This design was run with a modified .lib file in place of the original IHP SG13G2 PDK's. Gate delays, capacitances and power were changed (see the excerpt below), so these are not the results of the original IHP SG13G2. The PDK's .lef, .gds and wire RC files are unchanged.

**config.mk**
```make
export PLATFORM = ihp-sg13g2
export DESIGN_NAME = reg_bank_dump_reader_flat
export DESIGN_NICKNAME = d
export VERILOG_FILES = /design/src/rtl/reg_bank_dump_reader_if.sv /design/src/rtl/reg_bank_dump_reader.sv /design/src/flat_wrapper.sv
export SDC_FILE = /design/constraint.sdc
export NUM_CORES = 1
export LEC_CHECK = 0
export BUFFER_PORTS_ARGS = -buffer_cell sg13g2_buf_2
export CAP_MARGIN = 20
export CORE_MARGIN = 20
export CORE_UTILIZATION = 25
export DETAILED_ROUTE_END_ITERATION = 16
export GPL_ROUTABILITY_DRIVEN = 0
export GPL_TIMING_DRIVEN = 0
export HOLD_SLACK_MARGIN = 0.12
export LIB_FILES = /design/modified/sg13g2_stdcell_typ_1p20V_25C.lib
export PLACE_DENSITY = 0.51
export SLEW_MARGIN = 20
export SYNTH_ARGS = -nofsm -noshare
export SYNTH_HDL_FRONTEND = slang
export SYNTH_SLANG_ARGS = --single-unit
```
**constraint.sdc**
```tcl
create_clock -name CLOCK_50 -period 1.1 [get_ports CLOCK_50]
set_input_delay 0.22 -clock CLOCK_50 [delete_from_list [all_inputs] [get_ports CLOCK_50]]
set_output_delay 0.22 -clock CLOCK_50 [all_outputs]
set_load 0.005 [all_outputs]
```
**src/rtl/reg_bank_dump_reader_if.sv**
```systemverilog
`default_nettype none
// =============================================================================
// Module   : reg_bank_dump_reader_if
// Purpose  : req/ack read port into the processor register bank.
// Revision : 1.0
// =============================================================================
interface reg_bank_dump_reader_if #(
  parameter int ADDR_W = 4,
  parameter int DATA_W = 16
);
  logic              rd_req;
  logic [ADDR_W-1:0] rd_addr;
  logic              rd_ack;
  logic [DATA_W-1:0] rd_data;

  modport master (output rd_req, output rd_addr, input rd_ack, input rd_data);
  modport slave  (input rd_req, input rd_addr, output rd_ack, output rd_data);
endinterface
`default_nettype wire

```
**src/rtl/reg_bank_dump_reader.sv**
```systemverilog
`default_nettype none
// =============================================================================
// Module   : reg_bank_dump_reader
// Purpose  : Walks register addresses 0..NUM_REGS-1 over a req/ack port and
//            holds each value on the display outputs for DWELL_CYCLES.
//            Optional running checksum: define DUMP_CHECKSUM_EN.
// Revision : 1.0
// =============================================================================
module reg_bank_dump_reader #(
  parameter int ADDR_W       = 4,
  parameter int NUM_REGS     = 16,
  parameter int DATA_W       = 16,
  parameter int DWELL_CYCLES = 50_000_000,
  parameter int ACK_TIMEOUT  = 8
) (
  input  logic                   CLOCK_50,
  input  logic                   RESET_N,
  input  logic                   start_n,
  input  logic                   stop_n,
  input  logic                   cpu_wr,
  reg_bank_dump_reader_if.master rd,
  output logic [ADDR_W-1:0]      disp_addr,
  output logic [DATA_W-1:0]      disp_data,
  output logic                   disp_valid,
  output logic                   busy,
  output logic                   done,
  output logic                   err,
  output logic [DATA_W-1:0]      checksum
);

  localparam int c_DWELL_W = (DWELL_CYCLES > 1) ? $clog2(DWELL_CYCLES) : 1;
  localparam int c_TO_W    = (ACK_TIMEOUT > 1) ? $clog2(ACK_TIMEOUT) : 1;

  localparam logic [c_DWELL_W-1:0] c_DWELL_LOAD = c_DWELL_W'(DWELL_CYCLES - 1);
  localparam logic [c_DWELL_W-1:0] c_DWELL_ONE  = c_DWELL_W'(1);
  localparam logic [c_TO_W-1:0]    c_TO_LAST    = c_TO_W'(ACK_TIMEOUT - 1);
  localparam logic [c_TO_W-1:0]    c_TO_ONE     = c_TO_W'(1);
  localparam logic [ADDR_W-1:0]    c_LAST_ADDR  = ADDR_W'(NUM_REGS - 1);
  localparam logic [ADDR_W-1:0]    c_ADDR_ONE   = ADDR_W'(1);
  localparam logic [DATA_W-1:0]    c_ERR_DATA   = DATA_W'({((DATA_W + 3) / 4){4'hE}});

  typedef enum logic [2:0] {
    S_IDLE     = 3'd0,
    S_REQ      = 3'd1,
    S_WAIT_ACK = 3'd2,
    S_SHOW     = 3'd3,
    S_DONE     = 3'd4
  } state_t;

  state_t               r_state;
  logic [2:0]           r_start_sync;
  logic [2:0]           r_stop_sync;
  logic [c_DWELL_W-1:0] r_dwell;
  logic [c_TO_W-1:0]    r_to_cnt;
  logic                 r_rd_req;
  logic [ADDR_W-1:0]    r_rd_addr;
  logic [ADDR_W-1:0]    r_disp_addr;
  logic [DATA_W-1:0]    r_disp_data;
  logic                 r_disp_valid;
  logic                 r_busy;
  logic                 r_done;
  logic                 r_err;

  logic w_start;
  logic w_stop;
  logic w_timeout;
  logic w_start_run;

  // Keys idle high; synchronizers reset to 1 so release never looks like a press.
  always_ff @(posedge CLOCK_50 or negedge RESET_N) begin
    if (!RESET_N) begin
      r_start_sync <= 3'b111;
      r_stop_sync  <= 3'b111;
    end else begin
      r_start_sync <= {r_start_sync[1:0], start_n};
      r_stop_sync  <= {r_stop_sync[1:0], stop_n};
    end
  end

  assign w_start     = r_start_sync[2] & ~r_start_sync[1];
  assign w_stop      = r_stop_sync[2] & ~r_stop_sync[1];
  assign w_timeout   = (r_to_cnt == c_TO_LAST);
  assign w_start_run = (r_state == S_IDLE) && w_start && !w_stop;

  always_ff @(posedge CLOCK_50 or negedge RESET_N) begin
    if (!RESET_N) begin
      r_state      <= S_IDLE;
      r_dwell      <= '0;
      r_to_cnt     <= '0;
      r_rd_req     <= 1'b0;
      r_rd_addr    <= '0;
      r_disp_addr  <= '0;
      r_disp_data  <= '0;
      r_disp_valid <= 1'b0;
      r_busy       <= 1'b0;
      r_done       <= 1'b0;
      r_err        <= 1'b0;
    end else begin
      r_done <= 1'b0;
      if (w_stop && (r_state != S_IDLE)) begin
        r_state  <= S_IDLE;
        r_rd_req <= 1'b0;
        r_busy   <= 1'b0;
      end else begin
        case (r_state)
          S_IDLE: begin
            if (w_start_run) begin
              r_rd_addr    <= '0;
              r_err        <= 1'b0;
              r_disp_valid <= 1'b0;
              r_busy       <= 1'b1;
              r_state      <= S_REQ;
            end
          end
          S_REQ: begin
            // Never launch a read while the processor writes the bank.
            if (!cpu_wr) begin
              r_rd_req <= 1'b1;
              r_to_cnt <= '0;
              r_state  <= S_WAIT_ACK;
            end
          end
          S_WAIT_ACK: begin
            if (rd.rd_ack || w_timeout) begin
              r_rd_req     <= 1'b0;
              r_disp_addr  <= r_rd_addr;
              r_disp_valid <= 1'b1;
              r_dwell      <= c_DWELL_LOAD;
              r_state      <= S_SHOW;
              if (rd.rd_ack) begin
                r_disp_data <= rd.rd_data;
              end else begin
                r_disp_data <= c_ERR_DATA;
                r_err       <= 1'b1;
              end
            end else begin
              r_to_cnt <= r_to_cnt + c_TO_ONE;
            end
          end
          S_SHOW: begin
            if (r_dwell == '0) begin
              if (r_rd_addr == c_LAST_ADDR) begin
                r_done  <= 1'b1;
                r_state <= S_DONE;
              end else begin
                r_rd_addr <= r_rd_addr + c_ADDR_ONE;
                r_state   <= S_REQ;
              end
            end else begin
              r_dwell <= r_dwell - c_DWELL_ONE;
            end
          end
          S_DONE: begin
            r_busy  <= 1'b0;
            r_state <= S_IDLE;
          end
          default: begin
            r_rd_req <= 1'b0;
            r_busy   <= 1'b0;
            r_state  <= S_IDLE;
          end
        endcase
      end
    end
  end

`ifdef DUMP_CHECKSUM_EN
  logic              w_cap;
  logic [DATA_W-1:0] w_cap_val;
  logic [DATA_W-1:0] r_checksum;

  // Accumulates exactly what lands on disp_data, including the timeout filler.
  assign w_cap     = (r_state == S_WAIT_ACK) && !w_stop && (rd.rd_ack || w_timeout);
  assign w_cap_val = rd.rd_ack ? rd.rd_data : c_ERR_DATA;

  always_ff @(posedge CLOCK_50 or negedge RESET_N) begin
    if (!RESET_N) begin
      r_checksum <= '0;
    end else if (w_start_run) begin
      r_checksum <= '0;
    end else if (w_cap) begin
      r_checksum <= r_checksum + w_cap_val;
    end
  end

  assign checksum = r_checksum;
`else
  assign checksum = '0;
`endif

  assign rd.rd_req  = r_rd_req;
  assign rd.rd_addr = r_rd_addr;
  assign disp_addr  = r_disp_addr;
  assign disp_data  = r_disp_data;
  assign disp_valid = r_disp_valid;
  assign busy       = r_busy;
  assign done       = r_done;
  assign err        = r_err;

endmodule
`default_nettype wire

```
**src/flat_wrapper.sv**
```systemverilog
// flat-port wrapper written by rule: the top's interface ports become plain ports
module reg_bank_dump_reader_flat 
#(
  parameter int ADDR_W       = 4,
  parameter int NUM_REGS     = 16,
  parameter int DATA_W       = 16,
  parameter int DWELL_CYCLES = 50_000_000,
  parameter int ACK_TIMEOUT  = 8
)
  (CLOCK_50, RESET_N, start_n, stop_n, cpu_wr, disp_addr, disp_data, disp_valid, busy, done, err, checksum, rd_rd_req, rd_rd_addr, rd_rd_ack, rd_rd_data);
  reg_bank_dump_reader_if #(.ADDR_W(ADDR_W), .DATA_W(DATA_W)) rd_i ();
  input  logic CLOCK_50;
  input  logic RESET_N;
  input  logic start_n;
  input  logic stop_n;
  input  logic cpu_wr;
  output logic [ADDR_W-1:0] disp_addr;
  output logic [DATA_W-1:0] disp_data;
  output logic disp_valid;
  output logic busy;
  output logic done;
  output logic err;
  output logic [DATA_W-1:0] checksum;
  output wire logic [$bits(rd_i.rd_req)-1:0] rd_rd_req;
  output wire logic [$bits(rd_i.rd_addr)-1:0] rd_rd_addr;
  input wire logic [$bits(rd_i.rd_ack)-1:0] rd_rd_ack;
  input wire logic [$bits(rd_i.rd_data)-1:0] rd_rd_data;
  assign rd_rd_req = rd_i.rd_req;
  assign rd_rd_addr = rd_i.rd_addr;
  assign rd_i.rd_ack = rd_rd_ack;
  assign rd_i.rd_data = rd_rd_data;
  reg_bank_dump_reader #(.ADDR_W(ADDR_W), .NUM_REGS(NUM_REGS), .DATA_W(DATA_W), .DWELL_CYCLES(DWELL_CYCLES), .ACK_TIMEOUT(ACK_TIMEOUT)) u_core (.CLOCK_50(CLOCK_50), .RESET_N(RESET_N), .start_n(start_n), .stop_n(stop_n), .cpu_wr(cpu_wr), .rd(rd_i), .disp_addr(disp_addr), .disp_data(disp_data), .disp_valid(disp_valid), .busy(busy), .done(done), .err(err), .checksum(checksum));
endmodule
```
**ihp-sg13g2_excerpts/config.mk**
```make
# From ihp-sg13g2/config.mk (excerpt)
# A value set with ?= is a default, which the design's own settings replace.
export DONT_USE_CELLS += \
sg13g2_lgcp_1 \
sg13g2_sighold \
sg13g2_slgcp_1 \
sg13g2_dfrbp_2
export IO_PLACER_V ?= Metal2
export IO_PLACER_H ?= Metal3
export CORE_MARGIN ?= 17.5
export PLACE_DENSITY ?= 0.65
export MIN_ROUTING_LAYER    ?= Metal2
export MAX_ROUTING_LAYER    ?= Metal5
```
**ihp-sg13g2_excerpts/tech.lef**
```lef
# From ihp-sg13g2/lef/sg13g2_tech.lef (excerpt)
LAYER Metal2
  TYPE ROUTING ;
  DIRECTION VERTICAL ;
  PITCH 0.48 ;
  WIDTH 0.20 ;
END Metal2
LAYER Metal3
  TYPE ROUTING ;
  DIRECTION HORIZONTAL ;
  PITCH 0.42 ;
  WIDTH 0.20 ;
END Metal3
LAYER Metal4
  TYPE ROUTING ;
  DIRECTION VERTICAL ;
  PITCH 0.48 ;
  WIDTH 0.20 ;
END Metal4
LAYER Metal5
  TYPE ROUTING ;
  DIRECTION HORIZONTAL ;
  PITCH 0.42 ;
  WIDTH 0.20 ;
END Metal5
# From ihp-sg13g2/lef/sg13g2_stdcell.lef (excerpt)
SITE CoreSite
  CLASS CORE ;
  SIZE 0.48 BY 3.78 ;
END CoreSite
```
**ihp-sg13g2_excerpts/setRC.tcl**
```tcl
# From ihp-sg13g2/setRC.tcl (excerpt)
# Resistance in kohm and capacitance in pF, per um of wire. Final timing uses extracted values instead.
set_layer_rc -layer Metal2 -resistance 2.53519E-03 -capacitance 1.69121E-04
set_layer_rc -layer Metal3 -resistance 1.54329E-03 -capacitance 1.82832E-04
set_layer_rc -layer Metal4 -resistance 6.31424E-04 -capacitance 1.66454E-04
set_layer_rc -layer Metal5 -resistance 6.84051E-04 -capacitance 8.57431E-05
set_wire_rc -signal -resistance 2.07259E-03 -capacitance 1.73072E-04
set_wire_rc -clock -resistance 2.48603E-03 -capacitance 1.44812E-04
```
**ihp-sg13g2_excerpts/modified/cells.lib**
```liberty
/* modified .lib (not the original values) */
/* Excerpt of the modified library that the flow read. Cells: for some kinds of gate, the type with
   the most total area after synthesis of run 1. It also covers part of the worst setup path after
   synthesis of run 1. Some of that path's arcs have their delay table, with only the index points
   near the path's slews and loads. The other tables are samples, cut to their first index points.
   Everything else is left out. */
/* /design/modified/sg13g2_stdcell_typ_1p20V_25C.lib (modified) */
library (sg13g2_stdcell_typ_1p20V_25C) {
  delay_model : table_lookup;
  capacitive_load_unit (1,pf);
  leakage_power_unit : "1pW";
  time_unit : "1ns";
  voltage_unit : "1V";
  nom_voltage : 1.2;
  power_lut_template (POWER_7x7ds1) {
    variable_1 : input_transition_time;
    variable_2 : total_output_net_capacitance;
  }
  lu_table_template (TIMING_DELAY_7x7ds1) {
    variable_1 : input_net_transition;
    variable_2 : total_output_net_capacitance;
  }
  power_lut_template (passive_POWER_7x1ds1) {
    variable_1 : input_transition_time;
  }
  cell (sg13g2_a21oi_1) {
    area : 9.072;
    cell_leakage_power : 176.295;
    pin (Y) {
      direction : "output";
      function : "!((A1*A2)+B1)";
      timing () {
        related_pin : "A1";
        timing_sense : negative_unate;
        timing_type : combinational;
        cell_rise (TIMING_DELAY_7x7ds1) {
          index_1 ("0.0186, 0.0966");
          index_2 ("0.001, 0.0234, 0.039");
          values ( \
            "0.0422192, 0.160833, 0.241862", \
            "0.065383, 0.190046, 0.271457" \
          );
        }
      }
      internal_power () {
        related_pin : "B1";
        rise_power (POWER_7x7ds1) {
          index_1 ("0.0186, 0.0966, 0.174");
          index_2 ("0.001, 0.0234");
          values ( \
            "0.00163154, 0.00195706", \
            "0.00158829, 0.00177601", \
            "0.00170033, 0.00172032" \
          );
        }
      }
    }
    pin (A1) {
      direction : "input";
      capacitance : 0.00268239;
    }
    pin (A2) {
      direction : "input";
      capacitance : 0.00271405;
    }
    pin (B1) {
      direction : "input";
      capacitance : 0.00256168;
    }
  }
  cell (sg13g2_and2_1) {
    area : 9.072;
    cell_leakage_power : 173.389;
    pin (X) {
      direction : "output";
      function : "(A*B)";
      timing () {
        related_pin : "A";
        timing_sense : positive_unate;
        timing_type : combinational;
        cell_rise (TIMING_DELAY_7x7ds1) {
          index_1 ("0.0186, 0.0966");
          index_2 ("0.001, 0.0234");
          values ( \
            "0.0556899, 0.113469", \
            "0.0827292, 0.141326" \
          );
        }
      }
    }
    pin (A) {
      direction : "input";
      capacitance : 0.00279682;
    }
    pin (B) {
      direction : "input";
      capacitance : 0.00278973;
    }
  }
  cell (sg13g2_buf_1) {
    area : 7.2576;
    cell_leakage_power : 185.333;
    pin (X) {
      direction : "output";
      function : "A";
    }
    pin (A) {
      direction : "input";
      capacitance : 0.00176544;
    }
  }
  cell (sg13g2_buf_2) {
    area : 9.072;
    pin (X) {
      direction : "output";
      function : "A";
      timing () {
        related_pin : "A";
        timing_sense : positive_unate;
        timing_type : combinational;
        cell_fall (TIMING_DELAY_7x7ds1) {
          index_1 ("0.0186, 0.0966");
          index_2 ("0.001, 0.0468, 0.078");
          values ( \
            "0.040902, 0.0821206, 0.105663", \
            "0.0652102, 0.1073, 0.130899" \
          );
        }
      }
    }
    pin (A) {
      direction : "input";
      capacitance : 0.00204302;
    }
  }
  cell (sg13g2_dfrbpq_1) {
    area : 48.9888;
    cell_leakage_power : 1031.24;
    pin (Q) {
      direction : "output";
      function : "IQ";
      timing () {
        related_pin : "CLK";
        timing_sense : non_unate;
        timing_type : rising_edge;
        cell_fall (TIMING_DELAY_7x7ds1) {
          index_1 ("0.0186, 0.0966");
          index_2 ("0.001, 0.0234");
          values ( \
            "0.157371, 0.2133", \
            "0.195732, 0.25179" \
          );
        }
      }
    }
    pin (CLK) {
      direction : "input";
      capacitance : 0.00299125;
      internal_power () {
        rise_power (passive_POWER_7x1ds1) {
          index_1 ("0.0186, 0.0966");
          values ( \
            "0.0119305, 0.0115133" \
          );
        }
      }
    }
    pin (D) {
      direction : "input";
      capacitance : 0.00153319;
    }
    pin (RESET_B) {
      direction : "input";
      capacitance : 0.00549359;
    }
    ff (IQ,IQN) {
      clear : "RESET_B'";
      clocked_on : "CLK";
      next_state : "D";
    }
  }
  cell (sg13g2_inv_1) {
    area : 5.4432;
    cell_leakage_power : 80.6441;
    pin (Y) {
      direction : "output";
      function : "!(A)";
      timing () {
        related_pin : "A";
        timing_sense : negative_unate;
        timing_type : combinational;
        cell_rise (TIMING_DELAY_7x7ds1) {
          index_1 ("0.0186, 0.0966");
          index_2 ("0.001, 0.0234, 0.039");
          values ( \
            "0.0183026, 0.0755582, 0.114042", \
            "0.0354517, 0.113367, 0.153384" \
          );
        }
      }
    }
    pin (A) {
      direction : "input";
      capacitance : 0.00212191;
    }
  }
  cell (sg13g2_mux2_1) {
    area : 18.144;
    cell_leakage_power : 458.191;
    pin (X) {
      direction : "output";
      function : "(!S*A0)+(S*A1)";
      timing () {
        related_pin : "A0";
        timing_sense : positive_unate;
        timing_type : combinational;
        cell_rise (TIMING_DELAY_7x7ds1) {
          index_1 ("0.0186, 0.0966");
          index_2 ("0.001, 0.0234");
          values ( \
            "0.0793178, 0.150218", \
            "0.114972, 0.186207" \
          );
        }
      }
    }
    pin (A0) {
      direction : "input";
      capacitance : 0.00233566;
    }
    pin (A1) {
      direction : "input";
      capacitance : 0.00242307;
    }
    pin (S) {
      direction : "input";
      capacitance : 0.00424226;
    }
  }
  cell (sg13g2_nand2_1) {
    area : 7.2576;
    cell_leakage_power : 188.49;
    pin (Y) {
      direction : "output";
      function : "!(A*B)";
    }
    pin (A) {
      direction : "input";
      capacitance : 0.00227988;
    }
    pin (B) {
      direction : "input";
      capacitance : 0.00235271;
    }
  }
  cell (sg13g2_nand4_1) {
    area : 10.8864;
    pin (Y) {
      direction : "output";
      function : "!(A*B*C*D)";
      timing () {
        related_pin : "D";
        timing_sense : negative_unate;
        timing_type : combinational;
        cell_fall (TIMING_DELAY_7x7ds1) {
          index_1 ("0.0966, 0.174, 0.3294");
          index_2 ("0.001, 0.0234, 0.039");
          values ( \
            "0.114234, 0.304484, 0.43354", \
            "0.132825, 0.329108, 0.458728", \
            "0.160114, 0.371716, 0.504595" \
          );
        }
      }
    }
    pin (A) {
      direction : "input";
      capacitance : 0.00226811;
    }
    pin (B) {
      direction : "input";
      capacitance : 0.00237817;
    }
    pin (C) {
      direction : "input";
      capacitance : 0.00239297;
    }
    pin (D) {
      direction : "input";
      capacitance : 0.00236948;
    }
  }
  cell (sg13g2_nor3_1) {
    area : 9.072;
    cell_leakage_power : 164.495;
    pin (Y) {
      direction : "output";
      function : "!(A+B+C)";
    }
    pin (A) {
      direction : "input";
      capacitance : 0.00295076;
    }
    pin (B) {
      direction : "input";
      capacitance : 0.00296181;
    }
    pin (C) {
      direction : "input";
      capacitance : 0.00284078;
    }
  }
  cell (sg13g2_nor4_2) {
    area : 21.7728;
    pin (Y) {
      direction : "output";
      function : "!(A+B+C+D)";
      timing () {
        related_pin : "B";
        timing_sense : negative_unate;
        timing_type : combinational;
        cell_rise (TIMING_DELAY_7x7ds1) {
          index_1 ("0.0186, 0.0966, 0.174");
          index_2 ("0.001, 0.0468");
          values ( \
            "0.0787375, 0.282095", \
            "0.0975113, 0.301852", \
            "0.10973, 0.317565" \
          );
        }
      }
    }
    pin (A) {
      direction : "input";
      capacitance : 0.0056437;
    }
    pin (B) {
      direction : "input";
      capacitance : 0.00560282;
    }
    pin (C) {
      direction : "input";
      capacitance : 0.00555862;
    }
    pin (D) {
      direction : "input";
      capacitance : 0.00542329;
    }
  }
  cell (sg13g2_o21ai_1) {
    area : 9.072;
    cell_leakage_power : 207.69;
    pin (Y) {
      direction : "output";
      function : "!((A1+A2)*B1)";
      timing () {
        related_pin : "A1";
        timing_sense : negative_unate;
        timing_type : combinational;
        cell_rise (TIMING_DELAY_7x7ds1) {
          index_1 ("0.0186, 0.0966");
          index_2 ("0.001, 0.0234, 0.039");
          values ( \
            "0.0394365, 0.13194, 0.195281", \
            "0.0562555, 0.151059, 0.214566" \
          );
        }
      }
      internal_power () {
        related_pin : "B1";
        rise_power (POWER_7x7ds1) {
          index_1 ("0.0186, 0.0966");
          index_2 ("0.001, 0.0234, 0.039");
          values ( \
            "0.00122556, 0.00159721, 0.00159169", \
            "0.00111457, 0.0014264, 0.00145461" \
          );
        }
      }
    }
    pin (A1) {
      direction : "input";
      capacitance : 0.00269724;
    }
    pin (A2) {
      direction : "input";
      capacitance : 0.00267248;
    }
    pin (B1) {
      direction : "input";
      capacitance : 0.0025677;
    }
  }
  cell (sg13g2_or4_1) {
    area : 14.5152;
    cell_leakage_power : 220.914;
    pin (X) {
      direction : "output";
      function : "(A+B+C+D)";
      timing () {
        related_pin : "C";
        timing_sense : positive_unate;
        timing_type : combinational;
        cell_fall (TIMING_DELAY_7x7ds1) {
          index_1 ("0.0966, 0.174");
          index_2 ("0.001, 0.0234");
          values ( \
            "0.145817, 0.212149", \
            "0.162056, 0.229036" \
          );
        }
      }
    }
    pin (A) {
      direction : "input";
      capacitance : 0.00235494;
    }
    pin (B) {
      direction : "input";
      capacitance : 0.00227241;
    }
    pin (C) {
      direction : "input";
      capacitance : 0.00224259;
    }
    pin (D) {
      direction : "input";
      capacitance : 0.00216788;
    }
  }
  cell (sg13g2_tielo) {
    area : 7.2576;
    cell_leakage_power : 136.521;
    pin (L_LO) {
      direction : "output";
      function : "0";
    }
  }
  cell (sg13g2_xnor2_1) {
    area : 14.5152;
    cell_leakage_power : 327.209;
    pin (Y) {
      direction : "output";
      function : "!(A^B)";
      timing () {
        related_pin : "A";
        timing_sense : non_unate;
        timing_type : combinational;
        cell_rise (TIMING_DELAY_7x7ds1) {
          index_1 ("0.0186, 0.0966");
          index_2 ("0.001, 0.0234, 0.039");
          values ( \
            "0.0402531, 0.137947, 0.204497", \
            "0.060634, 0.161751, 0.22857" \
          );
        }
      }
    }
    pin (A) {
      direction : "input";
      capacitance : 0.00517205;
    }
    pin (B) {
      direction : "input";
      capacitance : 0.00468125;
    }
  }
}
```
The following results are with the modified .lib, not the original.
The excerpt's cells in the synthesized netlist of run 1
instances and area
  cell                           count  area (um^2)
  dfrbpq_1                       67     3282.2
  o21ai_1                        39     353.8
  a21oi_1                        28     254.0
  nand2_1                        35     254.0
  nor3_1                         26     235.9
  buf_1                          28     203.2
  inv_1                          30     163.3
  mux2_1                         6      108.9
  or4_1                          6      87.1
  xnor2_1                        6      87.1
  nand4_1                        6      65.3
  nor4_2                         2      43.5
  buf_2                          4      36.3
  and2_1                         2      18.1
  tielo                          1      7.3
  types not in the excerpt (12)  79     756.4
  all cells                      365    5956.4

Slew, load and delay along the worst setup path after synthesis of run 1
No wires, ideal clock.

start of the path
  kind = reg2reg
  clock arrival at the launching flip-flop = 0.0000 ns

arc by arc
  cell      timing arc  edges       input slew (ns)  fanout  load capacitance (pF)  cell delay (ns)
  dfrbpq_1  CLK->Q      rise->fall  0.0000           6       0.0186                 0.1921
  nor4_2    A->Y        fall->rise  0.0662           7       0.0169                 0.1645
  nand4_1   A->Y        rise->fall  0.1499           1       0.0020                 0.1101
  buf_2     A->X        fall->fall  0.0859           6       0.0191                 0.0785
  nor4_2    B->Y        fall->rise  0.0293           4       0.0102                 0.1220
  nand4_1   D->Y        rise->fall  0.1097           3       0.0071                 0.1693
  or4_1     C->X        fall->fall  0.1259           1       0.0023                 0.1557
  nand3_1   C->Y        fall->rise  0.0307           1       0.0015                 0.0396

at the end point
  data arrival time = 1.0316 ns
  required time = 0.9776 ns
  path slack = -0.0539 ns

The following results are with the modified .lib, not the original.
==> results of run 1 <==
-- repair_timing --
action                                  4_1_cts  5_1_grt
gates resized for setup                      42       55
pin swaps                                    27       30
setup buffers                                50       28
endpoints found under the setup margin       51       37
-- registers in the layout (all words and copies together), names as in the netlist, 3 cells and up --
register             flops
u_core.r_stop_sync       3
u_core.r_state           3
u_core.r_to_cnt          3
u_core.r_dwell          26
u_core.disp_data        16
u_core.disp_addr         4
u_core.rd.rd_addr        4
u_core.r_start_sync      3
-- worst max-delay path, cell delays in order, from the launching register on --
cell	delay [ps]
dfrbpq_2	180
nor4_2	130
nand4_1	120
buf_2	80
or4_1	170
buf_8	60
o21ai_1	40
buf_4	80
buf_2	50
nor3_2	20
a21o_1	90
-- layer usage --
| layer | track usage (%) | vias up | part of all wire, % |
|---|---|---|---|
| Metal4 | 0 | 0 | 2.0 |
| Metal2 | 10.7 | 1462 | 51 |
| Metal3 | 8.73 | 45 | 47 |
| Metal5 | 0 | - | 0 |
| Metal1 | - | 1652 | - |
-- report_power, final --
group          switching [mW]  total, mW  internal, mW
combinational           0.833       1.54         0.707
sequential              0.205       4.48          4.28
clock                   0.856       2.96          2.11
-- kinds of logic after synthesis --
family | count (synthesis) | share of synthesized area, %
xor+xnor | 6 | 1.46
mux | 6 | 1.83
simple gates | 140 | 21.3
compound gates | 83 | 13.5
flops | 67 | 55.1
buf+inv | 62 | 6.76
other cells | 1 | 0.122
-- cells in the mapped netlist (9+ instances only) --
master	count
buf_1	28
nand2_1	35
nor3_1	26
nand2b_1	11
inv_1	30
dfrbpq_1	67
a21o_1	9
a21oi_1	28
nor2_1	23
o21ai_1	39
nand3_1	12
-- layout make-up --
cell class                      instances  share of cell area, %
Timing Repair Buffer                  148                   17.0
Buffer                                 29                   2.66
Multi-Input combinational cell        235                   28.0
Tie cell                               16                   1.34
Sequential cell                        67                   38.1
Inverter                               30                   1.88
Clock buffer                           32                   11.0
-- worst paths after layout --
path	endpoint	slack [ps]
max	u_core.r_dwell[17]	-50
min	u_core.r_start_sync[0]	140
max reg2reg	u_core.r_dwell[17]	-50
min reg2reg	u_core.r_start_sync[1]	190
max in group asynchronous	u_core.rd.rd_addr[0]	320
min in group asynchronous	u_core.r_dwell[22]	410
-- stage by stage --
step / hold WS, ps / setup TNS, ps / area [µm²] / setup slack [ps]
floorplan: 188 / 0 / 6100 / 7.07
global placement: 189 / -6770 / 6550 / -359
detailed placement: 190 / -10480 / 6710 / -368
CTS: 134 / -92.1 / 8190 / -23.7
global route: 131 / -2130 / 8680 / -121
finish: 141 / -437 / 8680 / -45.8
==> flow_metrics.env, run 1 <==
export IMPL_dr_wl_metal4_um=282
export IMPL_cap_violations=0
export IMPL_drc=0
export IMPL_netlist_area_leader_share_pct=55.1
export IMPL_regArea_um2=3310
export IMPL_grt_start_max_net_pins=17
export IMPL_die_width_um=194
export IMPL_failed_checks="max-fanout violations, negative setup slack"
export IMPL_hold_start="start_n"
export IMPL_syn_area_um2=5960
export IMPL_tightest_slew_ps=223
export IMPL_routed_wl_um=13900
export IMPL_path_class="reg2reg"
export IMPL_syn_inst=365
export IMPL_leakage_nw=2230
export IMPL_maxSlewHeadroom_pct=91.1
export IMPL_yosysSeqAreaShare_pct=55.1
export IMPL_placed_cells=452
export IMPL_min_path_type="in2reg"
export IMPL_cts_buffers=17
export IMPL_layout_commonest_cell="buf_1"
export IMPL_synth_avg_cell_area_um2=16.3
export IMPL_fin_worst_skew_ps=3.61
export IMPL_final_cell_mix="buf_1, buf_2, dfrbpq_1, o21ai_1, inv_1"
export IMPL_ys_ff_latch=67
export IMPL_crit_path_max_fanout=6
export IMPL_critPathCaptureType="flip-flop"
export IMPL_antenna_cells=0
export IMPL_slew_violations=0
export IMPL_htree_levels=4
export IMPL_cp_arrival_ps=1190
export IMPL_finalPower_mw=8.99
export IMPL_grt_total_usage_pct=4.82
export IMPL_grt_setup_unrepaired="true"
export IMPL_yosysTopAreaCell="dfrbpq_1"
export IMPL_drt_iter0_drc=137
export IMPL_fin_util_pct=37.2
export IMPL_num_vias=3159
export IMPL_max_vdd_ir_drop_uv=12300
export IMPL_die_area_um2=37800
export IMPL_synth_cell_types=27
export IMPL_min_period_ps=1150
export IMPL_wire_per_inst_um=25.0
export IMPL_wl_metal2_um=7100
export IMPL_synthTopCellsByArea="dfrbpq_1, o21ai_1, nand2_1"
export IMPL_via_per_inst=5.67
export IMPL_cts_sinks=67
export IMPL_overflow=0
export IMPL_grt_pass1_vias=3194
export IMPL_fmax_mhz=873
export IMPL_drv_fanout=1
export IMPL_die_h_um=194
export IMPL_whs_path_depth=2
export IMPL_row_count=40
export IMPL_ys_flop_type="dfrbpq_1"
export IMPL_port_buffers=50
export IMPL_startpoint="u_core.r_dwell[7]"
export IMPL_nWellTaps=0
export IMPL_layout_drive_gt1_share_pct=29.6
export IMPL_rr_startpoint="u_core.r_dwell[7]"
export IMPL_fin_crit_sh_pct=104
export IMPL_area_delta_synth_final_pct=45.7
export IMPL_dr_wl_metal3_um=6530
export IMPL_ant_nets=0
export IMPL_core_area_um2=23300
export IMPL_cts_buffer_depth=2
export IMPL_multi_input_area_um2=2430
export IMPL_initial_utilization_pct=25.6
export IMPL_r2r_cells=10
export IMPL_grt_pass1_wl_um=20200
export IMPL_final_cells=557
export IMPL_hold_viol_final=0
export IMPL_ys_warnings_count=1
export IMPL_critPathRequiredTime_ps=1150
export IMPL_setup_violations=16
export IMPL_p_per_area_nw_per_um2=1040
export IMPL_clkSlewWorstSetupHoldPaths_ps=20
export IMPL_cts_hold_buf=0
export IMPL_tritoncts="done"
export IMPL_root_buffer="buf_8"
export IMPL_boundaryPins=67
export IMPL_final_nets=566
export IMPL_place_detailed_hpwl_um=9440
export IMPL_first_pass_iters=4
export IMPL_startpoint_type="flip-flop"
export IMPL_antenna_found_initial=0
export IMPL_clock_latency_ps=170
export IMPL_nFillCells=1474
export IMPL_layout_setup_ws_ps=-45.8
export IMPL_outcome="finished with violations"
(Power assumes the default switching activity.)
==> run 2, diff against run 1 <==
Settings changed: SKIP_CTS_REPAIR_TIMING set to 1.
The following results are with the modified .lib, not the original.
==> run 2 against run 1 <==
Net effect: the run still ends with max-fanout violations, negative setup slack unresolved; critical path depth rose by 2; power decreased by 2.0%; clock power about the same.
==> flow_metrics.env, run 2 (synthesized netlist as in run 1, its figures left out) <==
export IMPL_fmax_mhz=814
export IMPL_die_area_um2=37800
export IMPL_cpMaxStageDelayCell="dfrbpq_2"
export IMPL_failed_checks="max-fanout violations, negative setup slack"
export IMPL_p_per_area_nw_per_um2=1050
export IMPL_critPathRequiredTime_ps=1140
export IMPL_area_delta_synth_final_pct=40.8
export IMPL_final_cells=541
export IMPL_overflow=0
export IMPL_grt_setup_unrepaired="true"
export IMPL_post_route_cell_area_um2=8390
export IMPL_cts_buffers=17
export IMPL_clock_latency_ps=170
export IMPL_core_area_um2=23300
export IMPL_cts_buffer_depth=2
export IMPL_layout_setup_ws_ps=-128
export IMPL_leakage_nw=2260
export IMPL_root_buffer="buf_8"
export IMPL_maxSlewHeadroom_pct=91.5
export IMPL_final_cell_mix="buf_1, buf_2, dfrbpq_1, o21ai_1, nand2_1"
export IMPL_setup_violations=23
export IMPL_nWellTaps=0
export IMPL_ant_nets=0
export IMPL_drc=0
export IMPL_fin_crit_sh_pct=112
export IMPL_fin_worst_skew_ps=3.28
export IMPL_whs_path_depth=2
export IMPL_initial_utilization_pct=25.6
export IMPL_reg2reg_slack_ps=-130
export IMPL_grt_total_usage_pct=4.61
export IMPL_wire_per_inst_um=24.8
export IMPL_die_width_um=194
export IMPL_htree_levels=4
export IMPL_drv_fanout=1
export IMPL_grt_pass1_wl_um=19300
export IMPL_preCtsSetupSlack_ps=-368
export IMPL_via_per_inst=5.68
export IMPL_min_period_ps=1230
export IMPL_startpoint_type="flip-flop"
export IMPL_fin_util_pct=36.0
export IMPL_crit_buf_inv=7
export IMPL_placed_cell_area_um2=6710
export IMPL_worstPathCellList="nor4_2 -> buf_2 -> nand4_1 -> buf_2 -> or4_1 -> buf_8 -> buf_16 -> o21ai_1 -> buf_8 -> buf_1 -> buf_2 -> a22oi_1"
export IMPL_crit_path_max_fanout=7
export IMPL_antenna_found_initial=0
export IMPL_min_path_type="in2reg"
export IMPL_final_nets=550
export IMPL_antenna_cells=0
export IMPL_die_h_um=194
export IMPL_path_class="reg2reg"
export IMPL_tritoncts="done"
export IMPL_r2r_cells=12
export IMPL_cts_sinks=67
export IMPL_row_count=40
export IMPL_num_vias=3071
export IMPL_cp_arrival_ps=1270
export IMPL_cpPeakStageDelay_ps=200
export IMPL_boundaryPins=67
export IMPL_grt_pass1_vias=3032
export IMPL_placed_cells=452
export IMPL_cap_violations=0
export IMPL_clkSlewWorstSetupHoldPaths_ps=20
export IMPL_port_buffers=50
export IMPL_max_vdd_ir_drop_uv=9060
export IMPL_place_detailed_hpwl_um=9440
export IMPL_critPathCaptureType="flip-flop"
export IMPL_layout_drive_gt1_share_pct=25.5
export IMPL_outcome="finished with violations"
export IMPL_slew_violations=0
export IMPL_tightest_slew_ps=212
export IMPL_hold_viol_final=0
export IMPL_first_pass_iters=4
export IMPL_whs_ps=139
export IMPL_top_register="u_core.r_dwell"
export IMPL_drt_iter0_drc=169
export IMPL_largest_reg_flops=26
export IMPL_grt_start_max_net_pins=17
export IMPL_layout_commonest_cell="buf_1"
export IMPL_routed_wl_um=13400
export IMPL_crit_cells=12
export IMPL_critical_path_top_delay_family="buffers and inverters"
export IMPL_fin_tns_setup_ps=-1740
export IMPL_crit_top_cell="buf_2"
export IMPL_finalPower_mw=8.80
-- run 2: cell types whose count changed in the layout (fill, tap and decap cells not counted), sizes merged --
cell / before / now
buf: 209 / 193
-- run 2: per-layer routing --
layer   global-route usage (%)  wire (µm)  vias up
Metal4                       0        300        2
Metal1                       -          -     1619
Metal2                    9.94       6630     1396
Metal5                       0          8        -
Metal3                    8.60       6470       54
-- run 2: final timing paths --
kind                                         from                endpoint
min reg2reg                u_core.r_start_sync[0]  u_core.r_start_sync[1]
min in group asynchronous                 RESET_N      u_core.r_dwell[22]
max                             u_core.r_dwell[1]       u_core.r_dwell[2]
max in group asynchronous                 RESET_N    u_core.rd.rd_addr[0]
max reg2reg                     u_core.r_dwell[1]       u_core.r_dwell[2]
min                                       start_n  u_core.r_start_sync[0]
-- run 2: power by group --
part | internal [mW] | total, mW | switching, mW
registers | 4.27 | 4.48 | 0.202
clock network | 2.11 | 2.96 | 0.858
logic | 0.589 | 1.36 | 0.775
-- run 2: area by class of cell --
cell class / instances / area, µm²
Sequential cell: 67 / 3300
Tie cell: 16 / 116
Fill cell: 1498 / 14900
Multi-Input combinational cell: 235 / 2390
Clock buffer: 32 / 953
Timing Repair Buffer: 129 / 1180
Inverter: 30 / 163
Buffer: 32 / 279
-- run 2: worst register-to-register path, stage by stage, from the launching register on --
cell and delay, ps:
dfrbpq_2 200, nor4_2 110, buf_2 80, nand4_1 110, buf_2 80, or4_1 160, buf_8 60, buf_16 40
o21ai_1 70, buf_8 60, buf_1 50, buf_2 50, a22oi_1 40
==> run 3, diff against run 2 <==
Settings changed: GPL_TIMING_DRIVEN 0 to 1.
The following results are with the modified .lib, not the original.
==> run 3 against run 2 <==
Net effect: final area shrank 2.7%; largest power group unchanged; critical endpoint is now u_core.r_dwell[19]; worst setup slack gained 110 ps; wire length shrank 6.8%; largest cell class unchanged; global-route usage shrank 0.097 points; worst hold slack is essentially flat; clock skew grew 1.0 ps; fmax grew 9.9%; clock-buffer cell count is the same; power shrank 1.5%; the flow still finishes with violations (max-fanout violations, negative setup slack).
==> flow_metrics.env, run 3 (synthesized netlist as in run 1, its figures left out) <==
export IMPL_htree_levels=4
export IMPL_first_pass_iters=4
export IMPL_final_cell_mix="buf_1, buf_2, dfrbpq_1, o21ai_1, nand2_1"
export IMPL_drv_fanout=1
export IMPL_clock_latency_ps=170
export IMPL_pwr_share_seq_pct=51.0
export IMPL_slew_violations=0
export IMPL_via_per_inst=5.53
export IMPL_whs_endpoint="u_core.r_start_sync[0]"
export IMPL_crit_top_cell="or4_1"
export IMPL_cpMaxStageDelayCell="or4_1"
export IMPL_top_register="u_core.r_dwell"
export IMPL_core_area_um2=23300
export IMPL_grt_pass1_wl_um=19100
export IMPL_area_delta_synth_final_pct=36.9
export IMPL_min_period_ps=1120
export IMPL_die_width_um=194
export IMPL_drt_iter0_drc=143
export IMPL_die_h_um=194
export IMPL_outcome="finished with violations"
export IMPL_placed_cells=481
export IMPL_wire_per_inst_um=23.7
export IMPL_leakage_nw=2280
export IMPL_crit_buf_inv=3
export IMPL_layout_commonest_cell="buf_1"
export IMPL_clkSlewWorstSetupHoldPaths_ps=20
export IMPL_num_vias=2919
export IMPL_tritoncts="done"
export IMPL_rr_startpoint="u_core.r_dwell[21]"
export IMPL_grt_pass1_vias=2986
export IMPL_startpoint_type="flip-flop"
export IMPL_critical_path_top_delay_family="simple AND/OR/NAND/NOR gates"
export IMPL_root_buffer="buf_8"
export IMPL_drc=0
export IMPL_cpPeakStageDelay_ps=190
export IMPL_port_buffers=50
export IMPL_reg2reg_slack_ps=-20
export IMPL_row_count=40
export IMPL_fin_util_pct=35.0
export IMPL_die_area_um2=37800
export IMPL_max_vdd_ir_drop_uv=12800
export IMPL_worstPathCellList="or4_1 -> or4_1 -> buf_1 -> or4_1 -> buf_2 -> buf_1 -> a21oi_2 -> nor2_1 -> mux2_1"
export IMPL_worst_r2r_endpoint="u_core.r_dwell[19]"
export IMPL_routed_wl_um=12500
export IMPL_fin_tns_setup_ps=-29.7
export IMPL_combinationalPowerShare_pct=14.9
export IMPL_maxSlewHeadroom_pct=91.7
export IMPL_final_cells=528
export IMPL_r2r_cells=9
export IMPL_cap_violations=0
export IMPL_initial_utilization_pct=25.6
export IMPL_nWellTaps=0
export IMPL_tightest_slew_ps=209
export IMPL_boundaryPins=67
export IMPL_fin_crit_sh_pct=102
export IMPL_final_nets=537
export IMPL_antenna_found_initial=0
export IMPL_sw_frac_of_total_pct=20.5
export IMPL_place_detailed_hpwl_um=9640
export IMPL_cts_sinks=67
export IMPL_largest_reg_flops=26
export IMPL_failed_checks="max-fanout violations, negative setup slack"
export IMPL_post_route_cell_area_um2=8160
export IMPL_whs_path_depth=2
export IMPL_layout_drive_gt1_share_pct=24.1
export IMPL_min_path_type="in2reg"
export IMPL_hold_start="start_n"
export IMPL_layout_setup_ws_ps=-17.4
export IMPL_finalPower_mw=8.67
export IMPL_critPathCaptureType="flip-flop"
export IMPL_hold_viol_final=0
export IMPL_fin_worst_skew_ps=4.30
export IMPL_clock_power_share_pct=34.0
export IMPL_path_class="reg2reg"
export IMPL_p_switching_mw=1.77
export IMPL_cp_arrival_ps=1160
export IMPL_antenna_cells=0
export IMPL_grt_start_max_net_pins=17
export IMPL_placed_cell_area_um2=6910
export IMPL_grt_setup_unrepaired="true"
export IMPL_ant_nets=0
export IMPL_wl_metal2_um=6460
export IMPL_critPathRequiredTime_ps=1150
export IMPL_startpoint="u_core.r_dwell[21]"
export IMPL_p_per_area_nw_per_um2=1060
export IMPL_dr_wl_metal4_um=173
export IMPL_p_int_mw=6.89
export IMPL_grt_total_usage_pct=4.51
export IMPL_nFillCells=1522
export IMPL_cts_buffer_depth=2
export IMPL_cts_buffers=17
export IMPL_setup_violations=4
export IMPL_crit_path_max_fanout=4
export IMPL_overflow=0
export IMPL_dr_wl_metal3_um=5870
export IMPL_fmax_mhz=895
## run 3: cell count changes in the layout (fill, tap and decap cells not counted), sizes merged
cell | previous run | this run
buf | 193 | 180
## run 3: power groups by stage
stage               combinational [mW]  sequential (mW)  clock [mW]
global route                      1.50             4.47        3.11
global placement                  1.25             4.42           0
detailed placement                1.26             4.44           0
floorplan                        0.624             4.45           0
CTS                               1.27             4.43        3.01
finish                            1.30             4.42        2.95
## run 3: worst max path at each step
stage               slack, ps  cells past startpoint                    to
floorplan                   7                      6    u_core.r_dwell[22]
detailed placement        -30                      8     u_core.r_dwell[0]
global placement          -20                      8     u_core.r_dwell[9]
CTS                       -50                      8     u_core.r_dwell[0]
global route              -90                      8  u_core.rd.rd_addr[3]
finish                    -20                      9    u_core.r_dwell[19]
## run 3: cell type report
type	count	area (µm²)	share of cell area, %
clock buffer	32	953	11.7
inverter	30	163	2.00
multi-input combinational	235	2380	29.2
sequential	67	3290	40.3
tie	16	116	1.42
timing repair buffer	148	1250	15.3
## run 3: routing by layer
| layer | GRT usage [%] | share of wire, % | vias up |
|---|---|---|---|
| Metal5 | 0 | 0 | - |
| Metal3 | 7.71 | 47 | 37 |
| Metal1 | - | - | 1593 |
| Metal4 | 0 | 1.4 | 0 |
| Metal2 | 10.6 | 52 | 1289 |
## run 3: stage by stage
stage | hold WS [ps] | setup slack [ps]
5_1_grt | 126 | -90.9
4_1_cts | 129 | -46.9
3_5_place_dp | 188 | -25.5
6_report | 139 | -17.4
2_1_floorplan | 188 | 7.07
3_3_place_gp | 189 | -23.2
